$ cat src/rtl/tsv_link_pkg.sv
// rtl/tsv_link_pkg.sv - shared definitions for the inter-layer TSV serial link
// Purpose: state encoding, frame defaults, line levels and the parity helper
//   shared by the TSV transmitter and receiver.
// Ports: none (package).
package tsv_link_pkg;

  localparam int          FRAME_W_DEF   = 32;
  localparam logic [15:0] SYNC_WORD_DEF = 16'hBEEF;

  localparam logic START_BIT = 1'b0;
  localparam logic STOP_BIT  = 1'b1;
  localparam logic IDLE_LVL  = 1'b1;

  typedef enum logic [2:0] {
    ST_IDLE   = 3'd0,
    ST_START  = 3'd1,
    ST_DATA   = 3'd2,
    ST_PARITY = 3'd3,
    ST_STOP   = 3'd4,
    ST_GAP    = 3'd5
  } link_state_t;

  // Even parity over a zero-extended frame; the zero fill does not change the XOR.
  function automatic logic even_parity(input logic [63:0] d);
    return ^d;
  endfunction

endpackage

$ cat src/rtl/tsv_frame_tx.sv
// rtl/tsv_frame_tx.sv - framed serial transmitter for the inter-layer TSV link
// Purpose: latch a frame on a one-cycle request and shift it out as
//   start bit, FRAME_W data bits MSB first, even parity, stop bit, idle gap.
// Ports:
//   div_8_clk  in   clock
//   rst_n      in   synchronous active-low reset
//   tx_req     in   one-cycle send request, data_in valid alongside
//   data_in    in   frame to send
//   ser_out    out  serial line, idle high
//   busy       out  high while a frame occupies the transmitter
//   frame_sent out  one-cycle pulse after the stop bit
//   bad_req    out  one-cycle pulse for a request failing the sync check
//   drop_cnt   out  saturating count of requests ignored while busy
module tsv_frame_tx
  import tsv_link_pkg::*;
#(
  parameter int          FRAME_W    = FRAME_W_DEF,
  parameter int          GAP_CYC    = 2,
  parameter bit          CHECK_SYNC = 1'b1,
  parameter logic [15:0] SYNC_WORD  = SYNC_WORD_DEF
) (
  input  logic               div_8_clk,
  input  logic               rst_n,
  input  logic               tx_req,
  input  logic [FRAME_W-1:0] data_in,
  output logic               ser_out,
  output logic               busy,
  output logic               frame_sent,
  output logic               bad_req,
  output logic [3:0]         drop_cnt
);

  localparam int BIT_W = (FRAME_W > 1) ? $clog2(FRAME_W) : 1;
  // A zero-cycle gap still needs a legal 1-bit counter; it is simply never loaded usefully.
  localparam int GAP_W = (GAP_CYC > 0) ? $clog2(GAP_CYC + 1) : 1;

  link_state_t        state, next_state;
  logic [FRAME_W-1:0] shift_q;
  logic [BIT_W-1:0]   bit_cnt;
  logic [GAP_W-1:0]   gap_cnt;
  logic               parity_q;

  logic               sync_ok;
  logic               accept;

  logic               ser_out_d;
  logic               busy_d;
  logic               frame_sent_d;
  logic               bad_req_d;
  logic [3:0]         drop_cnt_d;

  assign sync_ok = !CHECK_SYNC || (data_in[15:0] == SYNC_WORD);
  assign accept  = (state == ST_IDLE) && tx_req && sync_ok;

  // State register plus every registered output and datapath element.
  always_ff @(posedge div_8_clk) begin
    if (!rst_n) begin
      state      <= ST_IDLE;
      ser_out    <= IDLE_LVL;
      busy       <= 1'b0;
      frame_sent <= 1'b0;
      bad_req    <= 1'b0;
      drop_cnt   <= 4'd0;
      shift_q    <= '0;
      bit_cnt    <= '0;
      gap_cnt    <= '0;
      parity_q   <= 1'b0;
    end else begin
      state      <= next_state;
      ser_out    <= ser_out_d;
      busy       <= busy_d;
      frame_sent <= frame_sent_d;
      bad_req    <= bad_req_d;
      drop_cnt   <= drop_cnt_d;

      if (accept) begin
        shift_q  <= data_in;
        parity_q <= even_parity(64'(data_in));
        bit_cnt  <= BIT_W'(FRAME_W - 1);
      end else if (next_state == ST_DATA) begin
        // The bit driven onto the line this edge is the MSB being shifted out.
        shift_q <= shift_q << 1;
      end

      if (state == ST_DATA && bit_cnt != '0)
        bit_cnt <= bit_cnt - BIT_W'(1);

      if (state == ST_STOP)
        gap_cnt <= GAP_W'(GAP_CYC - 1);
      else if (state == ST_GAP && gap_cnt != '0)
        gap_cnt <= gap_cnt - GAP_W'(1);
    end
  end

  // Next-state logic.
  always_comb begin
    next_state = state;
    case (state)
      ST_IDLE:   if (accept) next_state = ST_START;
      ST_START:  next_state = ST_DATA;
      ST_DATA:   if (bit_cnt == '0) next_state = ST_PARITY;
      ST_PARITY: next_state = ST_STOP;
      ST_STOP:   next_state = (GAP_CYC > 0) ? ST_GAP : ST_IDLE;
      ST_GAP:    if (gap_cnt == '0) next_state = ST_IDLE;
      default:   next_state = ST_IDLE;
    endcase
  end

  // Output logic: values computed for the upcoming state so the registered
  // outputs line up with the state they describe.
  always_comb begin
    ser_out_d    = IDLE_LVL;
    busy_d       = (next_state != ST_IDLE);
    frame_sent_d = (state == ST_STOP);
    bad_req_d    = (state == ST_IDLE) && tx_req && !sync_ok;
    drop_cnt_d   = drop_cnt;

    case (next_state)
      ST_START:  ser_out_d = START_BIT;
      ST_DATA:   ser_out_d = shift_q[FRAME_W-1];
      ST_PARITY: ser_out_d = parity_q;
      ST_STOP:   ser_out_d = STOP_BIT;
      default:   ser_out_d = IDLE_LVL;
    endcase

    // Includes the last busy cycle before IDLE: that request is dropped too.
    if (state != ST_IDLE && tx_req && drop_cnt != 4'hF)
      drop_cnt_d = drop_cnt + 4'd1;
  end

endmodule

$ cat config.mk
export PLATFORM = asap7
export DESIGN_NAME = tsv_frame_tx
export DESIGN_NICKNAME = d
export VERILOG_FILES = /design/src/rtl/tsv_link_pkg.sv /design/src/rtl/tsv_frame_tx.sv
export SDC_FILE = /design/constraint.sdc
export NUM_CORES = 1
export LEC_CHECK = 0
export ABC_AREA = 0
export BUFFER_PORTS_ARGS = -buffer_cell BUFx2_ASAP7_75t_R
export CAP_MARGIN = 20
export CORE_MARGIN = 2.5
export CORE_UTILIZATION = 55
export CORNER = BC
export CTS_BUF_LIST = BUFx8_ASAP7_75t_R
export DETAILED_ROUTE_END_ITERATION = 10
export PLACE_DENSITY = 0.76
export SLEW_MARGIN = 20
export SYNTH_ARGS = -nofsm -noshare
export SYNTH_HDL_FRONTEND = slang
export SYNTH_SLANG_ARGS = --single-unit
$ cat constraint.sdc
# times in ps, capacitances in fF
create_clock -name div_8_clk -period 430 [get_ports div_8_clk]
set_input_delay 86 -clock div_8_clk [delete_from_list [all_inputs] [get_ports div_8_clk]]
set_output_delay 86 -clock div_8_clk [all_outputs]
set_load 0.5 [all_outputs]
==> results of run 1 <==
[flip-flops by register name (all words and copies together), names as in the netlist]
name / cells
shift_q: 32
bit_cnt: 5
parity_q: 1
bad_req: 1
gap_cnt: 2
ser_out: 1
state: 3
drop_cnt: 4
frame_sent: 1
busy: 1
[Yosys cell counts (6+ instances only)]
library cell   n  area [µm²]
NAND2x1       13        1.14
AOI211x1      16        2.80
OA211x2       19        2.22
AND3x1         7       0.612
OR2x2          6       0.525
INVx1         38        1.66
OA21x2        39        3.98
OR3x1         22        1.92
XNOR2x2       29        4.65
DFFHQNx1      51        14.9
AND2x2        20        1.75
AND4x1        14        1.43
BUFx2         12       0.875
[critical path: stages, from the launching register on]
cell	delay (ps)
DFFHQNx1	60
XOR2x2	35
NAND2x2	35
NOR2x2	59
OR2x6	33
OA211x2	23
[cell families (layout without fill, tap and decap cells)]
logic type	count (synthesis)	count (layout)
AOI/OAI and AO/OA	81	81
xor gates and xnor gates	33	33
DFF	51	51
buffers and inverters	58	89
and+or+nand+nor	93	93
[metrics by stage]
stage	setup WS, ps	cell area [µm²]	instances	utilization [%]	total power [mW]
3_3_place_gp	152	45.7	402	62.4	0.244
6_report	171	46.7	409	63.7	0.350
4_1_cts	173	46.7	409	63.7	0.352
2_1_floorplan	185	42.6	316	-	0.231
3_5_place_dp	151	45.7	402	62.4	0.244
5_1_grt	160	46.7	409	63.7	0.358
[cell type report]
type,count,share of cell area [%]
Sequential cell,51,31.9
Inverter,38,3.56
Clock buffer,5,1.88
Multi-Input combinational cell,207,51.6
Tap cell,62,3.88
Timing Repair Buffer,44,6.94
Clock inverter,2,0.250
[power groups by stage]
stage,Sequential (mW),Clock [mW],Combinational [mW]
3_3_place_gp,0.185,0,0.0590
3_5_place_dp,0.185,0,0.0591
5_1_grt,0.179,0.118,0.0613
6_report,0.179,0.112,0.0587
4_1_cts,0.179,0.113,0.0592
2_1_floorplan,0.185,0,0.0463
[worst min path at each step]
stage | start | to | slack (ps) | cells past startpoint
detailed placement | shift_q[14]$_SDFFE_PN0P_ | shift_q[14]$_SDFFE_PN0P_ | 46 | 2
floorplan | shift_q[14]$_SDFFE_PN0P_ | shift_q[14]$_SDFFE_PN0P_ | 45 | 2
CTS | shift_q[14]$_SDFFE_PN0P_ | shift_q[14]$_SDFFE_PN0P_ | 47 | 2
global route | shift_q[14]$_SDFFE_PN0P_ | shift_q[14]$_SDFFE_PN0P_ | 48 | 2
global placement | shift_q[14]$_SDFFE_PN0P_ | shift_q[14]$_SDFFE_PN0P_ | 46 | 2
finish | shift_q[14]$_SDFFE_PN0P_ | shift_q[14]$_SDFFE_PN0P_ | 47 | 2
[routing by layer]
layer	wire [µm]	vias to the layer above	part of all wire (%)
M2	323	1467	43
M6	0	0	0
M1	-	1138	-
M7	0	-	0
M4	79	15	11
M3	326	116	44
M5	14	0	1.9
==> out/results.ini, run 1 <==
[die]
start_util_pct = 58.2
core_um2 = 73.2
die_area_um2 = 191
row_count = 31
die_x_um = 13.8
die_h_um = 13.8
ios = 43

[route]
viasPerCell = 6.69
wl_um = 744
num_vias = 2736
ant_nets = 0
route.detailed.drc = 0
drt-initial-drc-count = 63
wire_per_inst_um = 1.82
drt_first_pass_iters = 4

[layout]
multi_input_area_um2 = 24.1
syn2layout_area_growth_pct = 9.44
register_area_um2 = 14.9
layout_commonest_cell = DFFHQNx1
num_antenna_cells = 0
nNetsFinal = 382
drive_above_1_share_pct = 49.9
fillerInstances = 399
final_cell_mix = DFFHQNx1, BUFx2, INVx1, OA21x2, XNOR2x2

[yosys]
ys_ff_latch = 51
synth.distinct_cells = 31
syn-cell-area_um2 = 42.6
synth_comb_area_leader = compound AO/OA/AOI/OAI gates
ys.flop_type = DFFHQNx1
synth_warnings = 1
synth.avg_cell_area_um2 = 0.135
synthXorXnorAreaFrac_pct = 12.4
yosysSeqAreaShare_pct = 34.9
synth_compound_area_share_pct = 23.2
synthAdderAreaFrac_pct = 0
synth_nets = 351
async_reset_ff_share_pct = 0
syn_inst = 316
yosys.area_share.simple_pct = 20.9

[cts]
clock-root-buffer = BUFx8
post_cts_resized = 0
numCtsBuffers = 5
cts.sinks = 51
cts.htree.levels = 2
postCtsSetupRepairBufs = 0
clk_path_buf_depth = 2
clk_latency_ps = 38
hold_buffers = 0
cts_tree = done
clkSlewWorstSetupHoldPaths_ps = 15

[setup_path]
r2r_start = state[0]$_SDFF_PN0_
start_kind = flip-flop
path_max_fanout = 27
arrival_ps = 294
r2r-end = shift_q[6]$_SDFFE_PN0P_
rrSetupSlack_ps = 171
worstRegToRegCells = 5
end_kind = flip-flop
cp.required_ps = 465
cp-startpoint = state[0]$_SDFF_PN0_
crit_type = reg2reg
cp-endpoint = shift_q[6]$_SDFFE_PN0P_

[grt]
use_m2_pct = 10.9
grt_pass1_vias = 2616
gr-total-overflow = 0
grtUsagem3_pct = 8.35
grt_pass1_wl_um = 1210
grtUsageTotal_pct = 4.65
grt_most_used_layer = M2
grt_util_m4_pct = 2.61
grt_max_degree = 51

[timing]
period_minus_slack_ps = 259
hold_violations = 0
maxSlewViolCount = 0
hold_ws_ps = 46.7
setup_viol = 0
fin_crit_sh_pct = 60.3
max-slew-margin-rel_pct = 60.4
grt_setup_unrepaired = no
finClkSkew_ps = 2.40
setup_tns_ps = 0
max_freq_mhz = 3860
worst_slew_pin_slew_ps = 127

[placement]
numPortBuffers = 42
hpwlAfterDp_um = 556
globalplace.congestion = 0.527

[power]
p_sw_share_pct = 22.3
p_int_mw = 0.272
power_density_nw_per_um2 = 7500
power.leakage_nw = 32.9
combPwrFrac_pct = 16.8
switching_power_mw = 0.0780
ir_drop_mv = 2.68
clkPwrFrac_pct = 32.1
seq_power_share_pct = 51.1

[worst_hold_path]
min_path_type = reg2reg

[run_status]
status = completed

[run]
drv_cap = 0

Note: power is estimated with default switching activity, not from simulation.
==> inputs of run 2 (changes only) <==
==> constraint.sdc (replaced) <==
# times in ps, capacitances in fF
create_clock -name div_8_clk -period 250 [get_ports div_8_clk]
set_input_delay 50 -clock div_8_clk [delete_from_list [all_inputs] [get_ports div_8_clk]]
set_output_delay 50 -clock div_8_clk [all_outputs]
set_load 0.5 [all_outputs]
==> out/results.ini, run 2 (synthesis gave the netlist of run 1 again) <==
[worst_hold_path]
min_to = drop_cnt[0]$_SDFFE_PN0P_
min_from = tx_req
min_path_type = in2reg
min_path_cells = 4  ; +2

[die]
die_h_um = 13.8  ; unchanged
row_count = 31  ; unchanged
start_util_pct = 58.2  ; unchanged
ios = 43  ; unchanged
die_x_um = 13.8  ; unchanged
core_um2 = 73.2  ; unchanged
die_area_um2 = 191  ; unchanged

[run]
drv_cap = 0  ; unchanged

[layout]
multi_input_area_um2 = 24.1  ; unchanged
nNetsFinal = 387  ; +1.3%
num_antenna_cells = 0  ; unchanged
layout_commonest_cell = DFFHQNx1
largest_reg_flops = 32  ; unchanged
final_cell_mix = DFFHQNx1, BUFx2, OA21x2
register_area_um2 = 14.9  ; unchanged
largest-register = shift_q
top_regs = shift_q: 32 flops, bit_cnt: 5 flops, drop_cnt: 4 flops
syn2layout_area_growth_pct = 11.3
fillerInstances = 394  ; -1.3%
drive_above_1_share_pct = 50.9  ; +1.0 points

[route]
viasPerCell = 6.65  ; -0.52%
route.detailed.drc = 0  ; unchanged
wl_m2_um = 327  ; +1.2%
ant_nets = 0  ; unchanged
wl_um = 739  ; -0.67%
wire_per_inst_um = 1.79  ; -1.9%
drt_first_pass_iters = 3  ; -1
wl_m3_um = 322  ; -1.2%
route.m4.wl_um = 76  ; -3.8%
drt-initial-drc-count = 121  ; +92%
num_vias = 2755  ; +0.69%

[placement]
globalplace.congestion = 0.521  ; -1.1%
hpwlAfterDp_um = 568  ; +2.1%
numPortBuffers = 42  ; unchanged
place_ws_ps = 18.6  ; -132 ps

[grt]
grt_pass1_vias = 2564  ; -2.0%
grt_pass1_wl_um = 1220  ; +0.82%
grt_max_degree = 35  ; -31%
grtUsageTotal_pct = 4.71  ; +0.061 points
gr-total-overflow = 0  ; unchanged

[cts]
postCtsSetupRepairBufs = 0  ; unchanged
hold_buffers = 0  ; unchanged
cts_tree = done
cts.htree.levels = 2  ; unchanged
clk_path_buf_depth = 2  ; unchanged
numCtsBuffers = 5  ; unchanged
clkSlewWorstSetupHoldPaths_ps = 13  ; about the same
post_cts_resized = 0  ; unchanged
clk_latency_ps = 38  ; about the same
clock-root-buffer = BUFx8
cts.sinks = 51  ; unchanged

[setup_path]
arrival_ps = 247  ; -47 ps
rrSetupSlack_ps = 33  ; -138 ps
worstRegToRegCells = 6  ; +1
crit_type = reg2reg
path_max_fanout = 17  ; -37%
cp.required_ps = 280  ; -185 ps
r2r-end = shift_q[22]$_SDFFE_PN0P_
start_kind = flip-flop
r2r_start = state[0]$_SDFF_PN0_
end_kind = flip-flop

[power]
ir_drop_mv = 5.46  ; +100%
seq_power_share_pct = 49.7  ; -1.4 points
combPwrFrac_pct = 16.5  ; -0.3 points
switching_power_mw = 0.134  ; +72%
p_sw_share_pct = 21.7  ; -0.61 points
power_density_nw_per_um2 = 13000  ; +74%
power.leakage_nw = 33.9  ; +3.1%
p_int_mw = 0.484  ; +78%
finalPower_mw = 0.619  ; +77%
clkPwrFrac_pct = 33.8  ; +1.7 points

[timing]
setup_tns_ps = 0  ; unchanged
setup_viol = 0  ; unchanged
fin_crit_sh_pct = 86.7  ; +26 points
grt_setup_unrepaired = no
maxSlewViolCount = 0  ; unchanged
max-slew-margin-rel_pct = 69.1  ; +8.6 points
finClkSkew_ps = 2.80  ; +0.404 ps
max_freq_mhz = 4620  ; +20%
period_minus_slack_ps = 217  ; -42.4 ps
hold_violations = 0  ; unchanged
worst_slew_pin_slew_ps = 98.9  ; -27.6 ps
setup_ws_ps = 33.3  ; -138 ps

[run_status]
status = completed

==> run 2: cell count changes in the layout (fill, tap and decap cells not counted), sizes merged <==
cell,change
BUF,+6
INV,-1
==> run 2: critical path: stages (launching register included) <==
cell,delay [ps]
DFFHQNx1,60
XOR2x2,35
NAND2x2,25
NOR2x2,28
BUFx6f,27
AOI211x1,12
OA21x2,18
==> run 2: per-layer routing <==
layer  track usage (%)  vias to the layer above  part of all wire [%]
M1                   -                     1148                     -
M2                11.3                     1475                    44
M3                8.29                      117                    44
M4                2.57                       15                    10
M5               0.936                        0                   1.8
M6                   0                        0                     0
M7                   0                        -                     0
==> run 2: final cells by class <==
cell class | instances | area share (%)
well taps | 62 | 3.81
inverters | 38 | 3.50
multi-input cells | 207 | 50.8
clock inverters | 1 | 0.123
flip-flops and latches | 51 | 31.3
repair buffers | 49 | 8.24
clock buffers | 6 | 2.21
==> run 2: power by group through the flow <==
stage	Combinational [mW]	Sequential (mW)	Clock [mW]
6_report	0.102	0.308	0.209
3_5_place_dp	0.102	0.318	0
2_1_floorplan	0.0796	0.318	0
5_1_grt	0.106	0.307	0.221
3_3_place_gp	0.102	0.318	0
4_1_cts	0.103	0.308	0.212
==> run 2: worst max-delay path by stage <==
stage,from,endpoint,slack [ps],cells past startpoint
2_1_floorplan,data_in[15],shift_q[30]$_SDFFE_PN0P_,41,7
3_3_place_gp,data_in[15],shift_q[20]$_SDFFE_PN0P_,20,7
3_5_place_dp,data_in[15],shift_q[21]$_SDFFE_PN0P_,19,7
4_1_cts,state[0]$_SDFF_PN0_,shift_q[19]$_SDFFE_PN0P_,32,6
5_1_grt,state[0]$_SDFF_PN0_,shift_q[19]$_SDFFE_PN0P_,23,6
6_report,state[0]$_SDFF_PN0_,shift_q[22]$_SDFFE_PN0P_,33,6
==> run 2: per-stage QoR <==
step | utilization, % | hold slack (ps) | area, µm² | std cells
5_1_grt | 64.8 | 37.4 | 47.4 | 414
2_1_floorplan | - | 44.9 | 42.6 | 316
4_1_cts | 64.8 | 37.2 | 47.4 | 414
3_3_place_gp | 63.3 | 45.8 | 46.3 | 407
6_report | 64.8 | 37.7 | 47.4 | 414
3_5_place_dp | 63.3 | 46.3 | 46.3 | 407
==> inputs of run 3 (changes only) <==
==> constraint.sdc (replaced) <==
# times in ps, capacitances in fF
create_clock -name div_8_clk -period 250 [get_ports div_8_clk]
set_input_delay 12.5 -clock div_8_clk [delete_from_list [all_inputs] [get_ports div_8_clk]]
set_output_delay 12.5 -clock div_8_clk [all_outputs]
set_load 0.5 [all_outputs]
==> out/results.ini, run 3 (synthesis gave the netlist of run 1 again) <==
[setup_path]
cp_top_family = simple AND/OR/NAND/NOR gates
end_kind = flip-flop
path_max_fanout = 25  ; +8
cp.required_ps = 287  ; +7 ps
crit_buf_inv = 0  ; -1
r2r-end = shift_q[6]$_SDFFE_PN0P_
arrival_ps = 253  ; +6 ps
slowest_stage = DFFHQNx1
slowest_delay_ps = 59  ; about the same
crit_path_cell_trace = XOR2x2 > NAND2x2 > NOR2x2 > OR2x6 > OA211x2
r2r_start = state[0]$_SDFF_PN0_
rrSetupSlack_ps = 34  ; about the same
crit_type = reg2reg
worstRegToRegCells = 5  ; -1
start_kind = flip-flop

[placement]
dpl.cell_count = 404  ; -0.74%
numPortBuffers = 42  ; unchanged
hpwlAfterDp_um = 560  ; -1.4%
globalplace.congestion = 0.531  ; +1.8%

[cts]
clkSlewWorstSetupHoldPaths_ps = 16  ; +3 ps
clock-root-buffer = BUFx8
numCtsBuffers = 5  ; unchanged
cts.htree.levels = 2  ; unchanged
clk_latency_ps = 38  ; about the same
cts.sinks = 51  ; unchanged
cts_tree = done
clk_path_buf_depth = 2  ; unchanged

[power]
p_sw_share_pct = 22.8  ; +1.1 points
p_int_mw = 0.470  ; -3.0%
clkPwrFrac_pct = 32.7  ; -1.1 points
switching_power_mw = 0.138  ; +3.3%
ir_drop_mv = 3.89  ; -29%
combPwrFrac_pct = 16.8  ; +0.3 points
seq_power_share_pct = 50.5  ; +0.8 points
power_density_nw_per_um2 = 12900  ; -0.77%
power.leakage_nw = 33.3  ; -1.8%

[run_status]
status = completed

[timing]
grt_setup_unrepaired = no
setup_tns_ps = 0  ; unchanged
max-slew-margin-rel_pct = 71.0  ; +1.9 points
fin_crit_sh_pct = 86.3  ; -0.34 points
finClkSkew_ps = 2.37  ; -0.436 ps
hold_violations = 0  ; unchanged
maxSlewViolCount = 0  ; unchanged
max_freq_mhz = 4630  ; +0.39%
worst_slew_pin_slew_ps = 92.7  ; -6.22 ps
period_minus_slack_ps = 216  ; -0.841 ps
setup_viol = 0  ; unchanged

[grt]
grt_pass1_vias = 2601  ; +1.4%
grt_pass1_wl_um = 1200  ; -1.9%
grt_max_degree = 37  ; +5.7%
gr-total-overflow = 0  ; unchanged
grtUsageTotal_pct = 4.62  ; -0.092 points

[worst_hold_path]
min_to = shift_q[22]$_SDFFE_PN0P_
min_from = data_in[22]
min_path_type = in2reg
min_path_cells = 3  ; -1

[route]
num_vias = 2649  ; -3.8%
wl_um = 730  ; -1.2%
ant_nets = 0  ; unchanged
drt-initial-drc-count = 82  ; -32%
wire_per_inst_um = 1.77  ; -0.98%
drt_first_pass_iters = 3  ; unchanged
wl_m2_um = 316  ; -3.4%
viasPerCell = 6.41  ; -3.6%
route.detailed.drc = 0  ; unchanged
route.m4.wl_um = 69  ; -9.2%
wl_m3_um = 327  ; +1.6%

[layout]
largest_reg_flops = 32  ; unchanged
layout_commonest_cell = DFFHQNx1
top_regs = shift_q: 32 flops, bit_cnt: 5 flops, drop_cnt: 4 flops
drive_above_1_share_pct = 50.4  ; -0.42 points
syn2layout_area_growth_pct = 10.3
final_cell_mix = DFFHQNx1, BUFx2, INVx1, OA21x2, XNOR2x2
nNetsFinal = 385  ; -0.52%
num_antenna_cells = 0  ; unchanged
stdcell_count = 413  ; -0.24%
largest-register = shift_q

[die]
start_util_pct = 58.2  ; unchanged
row_count = 31  ; unchanged
ios = 43  ; unchanged
die_area_um2 = 191  ; unchanged
core_um2 = 73.2  ; unchanged
die_h_um = 13.8  ; unchanged
die_x_um = 13.8  ; unchanged

[run]
drv_cap = 0  ; unchanged

==> run 3: cell type report <==
type	count	area, µm²
clock buffer	5	0.875
clock inverter	3	0.190
fill	384	26.2
inverter	38	1.66
multi-input combinational	207	24.1
sequential	51	14.9
tap	62	1.81
timing repair buffer	47	3.54
==> run 3: stage by stage <==
| stage | power [mW] | area [µm²] | setup WS (ps) | util [%] | hold slack [ps] |
|---|---|---|---|---|---|
| CTS | 0.611 | 47.0 | 31.9 | 64.2 | 3.92 |
| global placement | 0.420 | 45.9 | 29.7 | 62.7 | 40.1 |
| detailed placement | 0.420 | 45.9 | 26.1 | 62.7 | 41.0 |
| floorplan | 0.398 | 42.6 | 43.0 | - | 20.2 |
| finish | 0.609 | 47.0 | 34.2 | 64.2 | 3.06 |
| global route | 0.622 | 47.0 | 25.7 | 64.2 | 4.00 |
==> run 3: per-layer routing <==
layer,up-vias,global-route usage [%],share of wire (%)
M7,-,0,0
M1,1145,-,-
M6,0,0,0
M5,0,1.14,2.2
M3,92,8.59,45
M4,18,2.35,9.5
M2,1394,10.5,43
==> run 3: power by group through the flow <==
stage / sequential [mW] / combinational (mW) / clock (mW)
finish: 0.307 / 0.102 / 0.199
global route: 0.307 / 0.106 / 0.209
CTS: 0.308 / 0.103 / 0.201
detailed placement: 0.318 / 0.102 / 0
global placement: 0.318 / 0.102 / 0
floorplan: 0.318 / 0.0796 / 0
==> run 3: what timing repair did <==
item,4_1_cts,5_1_grt
setup buffers,0,0
hold buffers,1,0
hold endpoints to repair,1,0
resized for setup,0,0
==> run 3: worst max path at each step <==
stage | from | endpoint | slack [ps] | depth (start not counted)
2_1_floorplan | bit_cnt[1]$_SDFFE_PN0P_ | shift_q[23]$_SDFFE_PN0P_ | 43 | 8
3_3_place_gp | state[0]$_SDFF_PN0_ | shift_q[7]$_SDFFE_PN0P_ | 30 | 5
3_5_place_dp | state[0]$_SDFF_PN0_ | shift_q[11]$_SDFFE_PN0P_ | 26 | 5
4_1_cts | state[0]$_SDFF_PN0_ | shift_q[6]$_SDFFE_PN0P_ | 32 | 5
5_1_grt | state[0]$_SDFF_PN0_ | shift_q[1]$_SDFFE_PN0P_ | 26 | 5
6_report | state[0]$_SDFF_PN0_ | shift_q[6]$_SDFFE_PN0P_ | 34 | 5
==> run 3: worst min-delay path, cell delays in order <==
cell    delay, ps
BUFx2          12
AND2x2         14
OA21x2         16
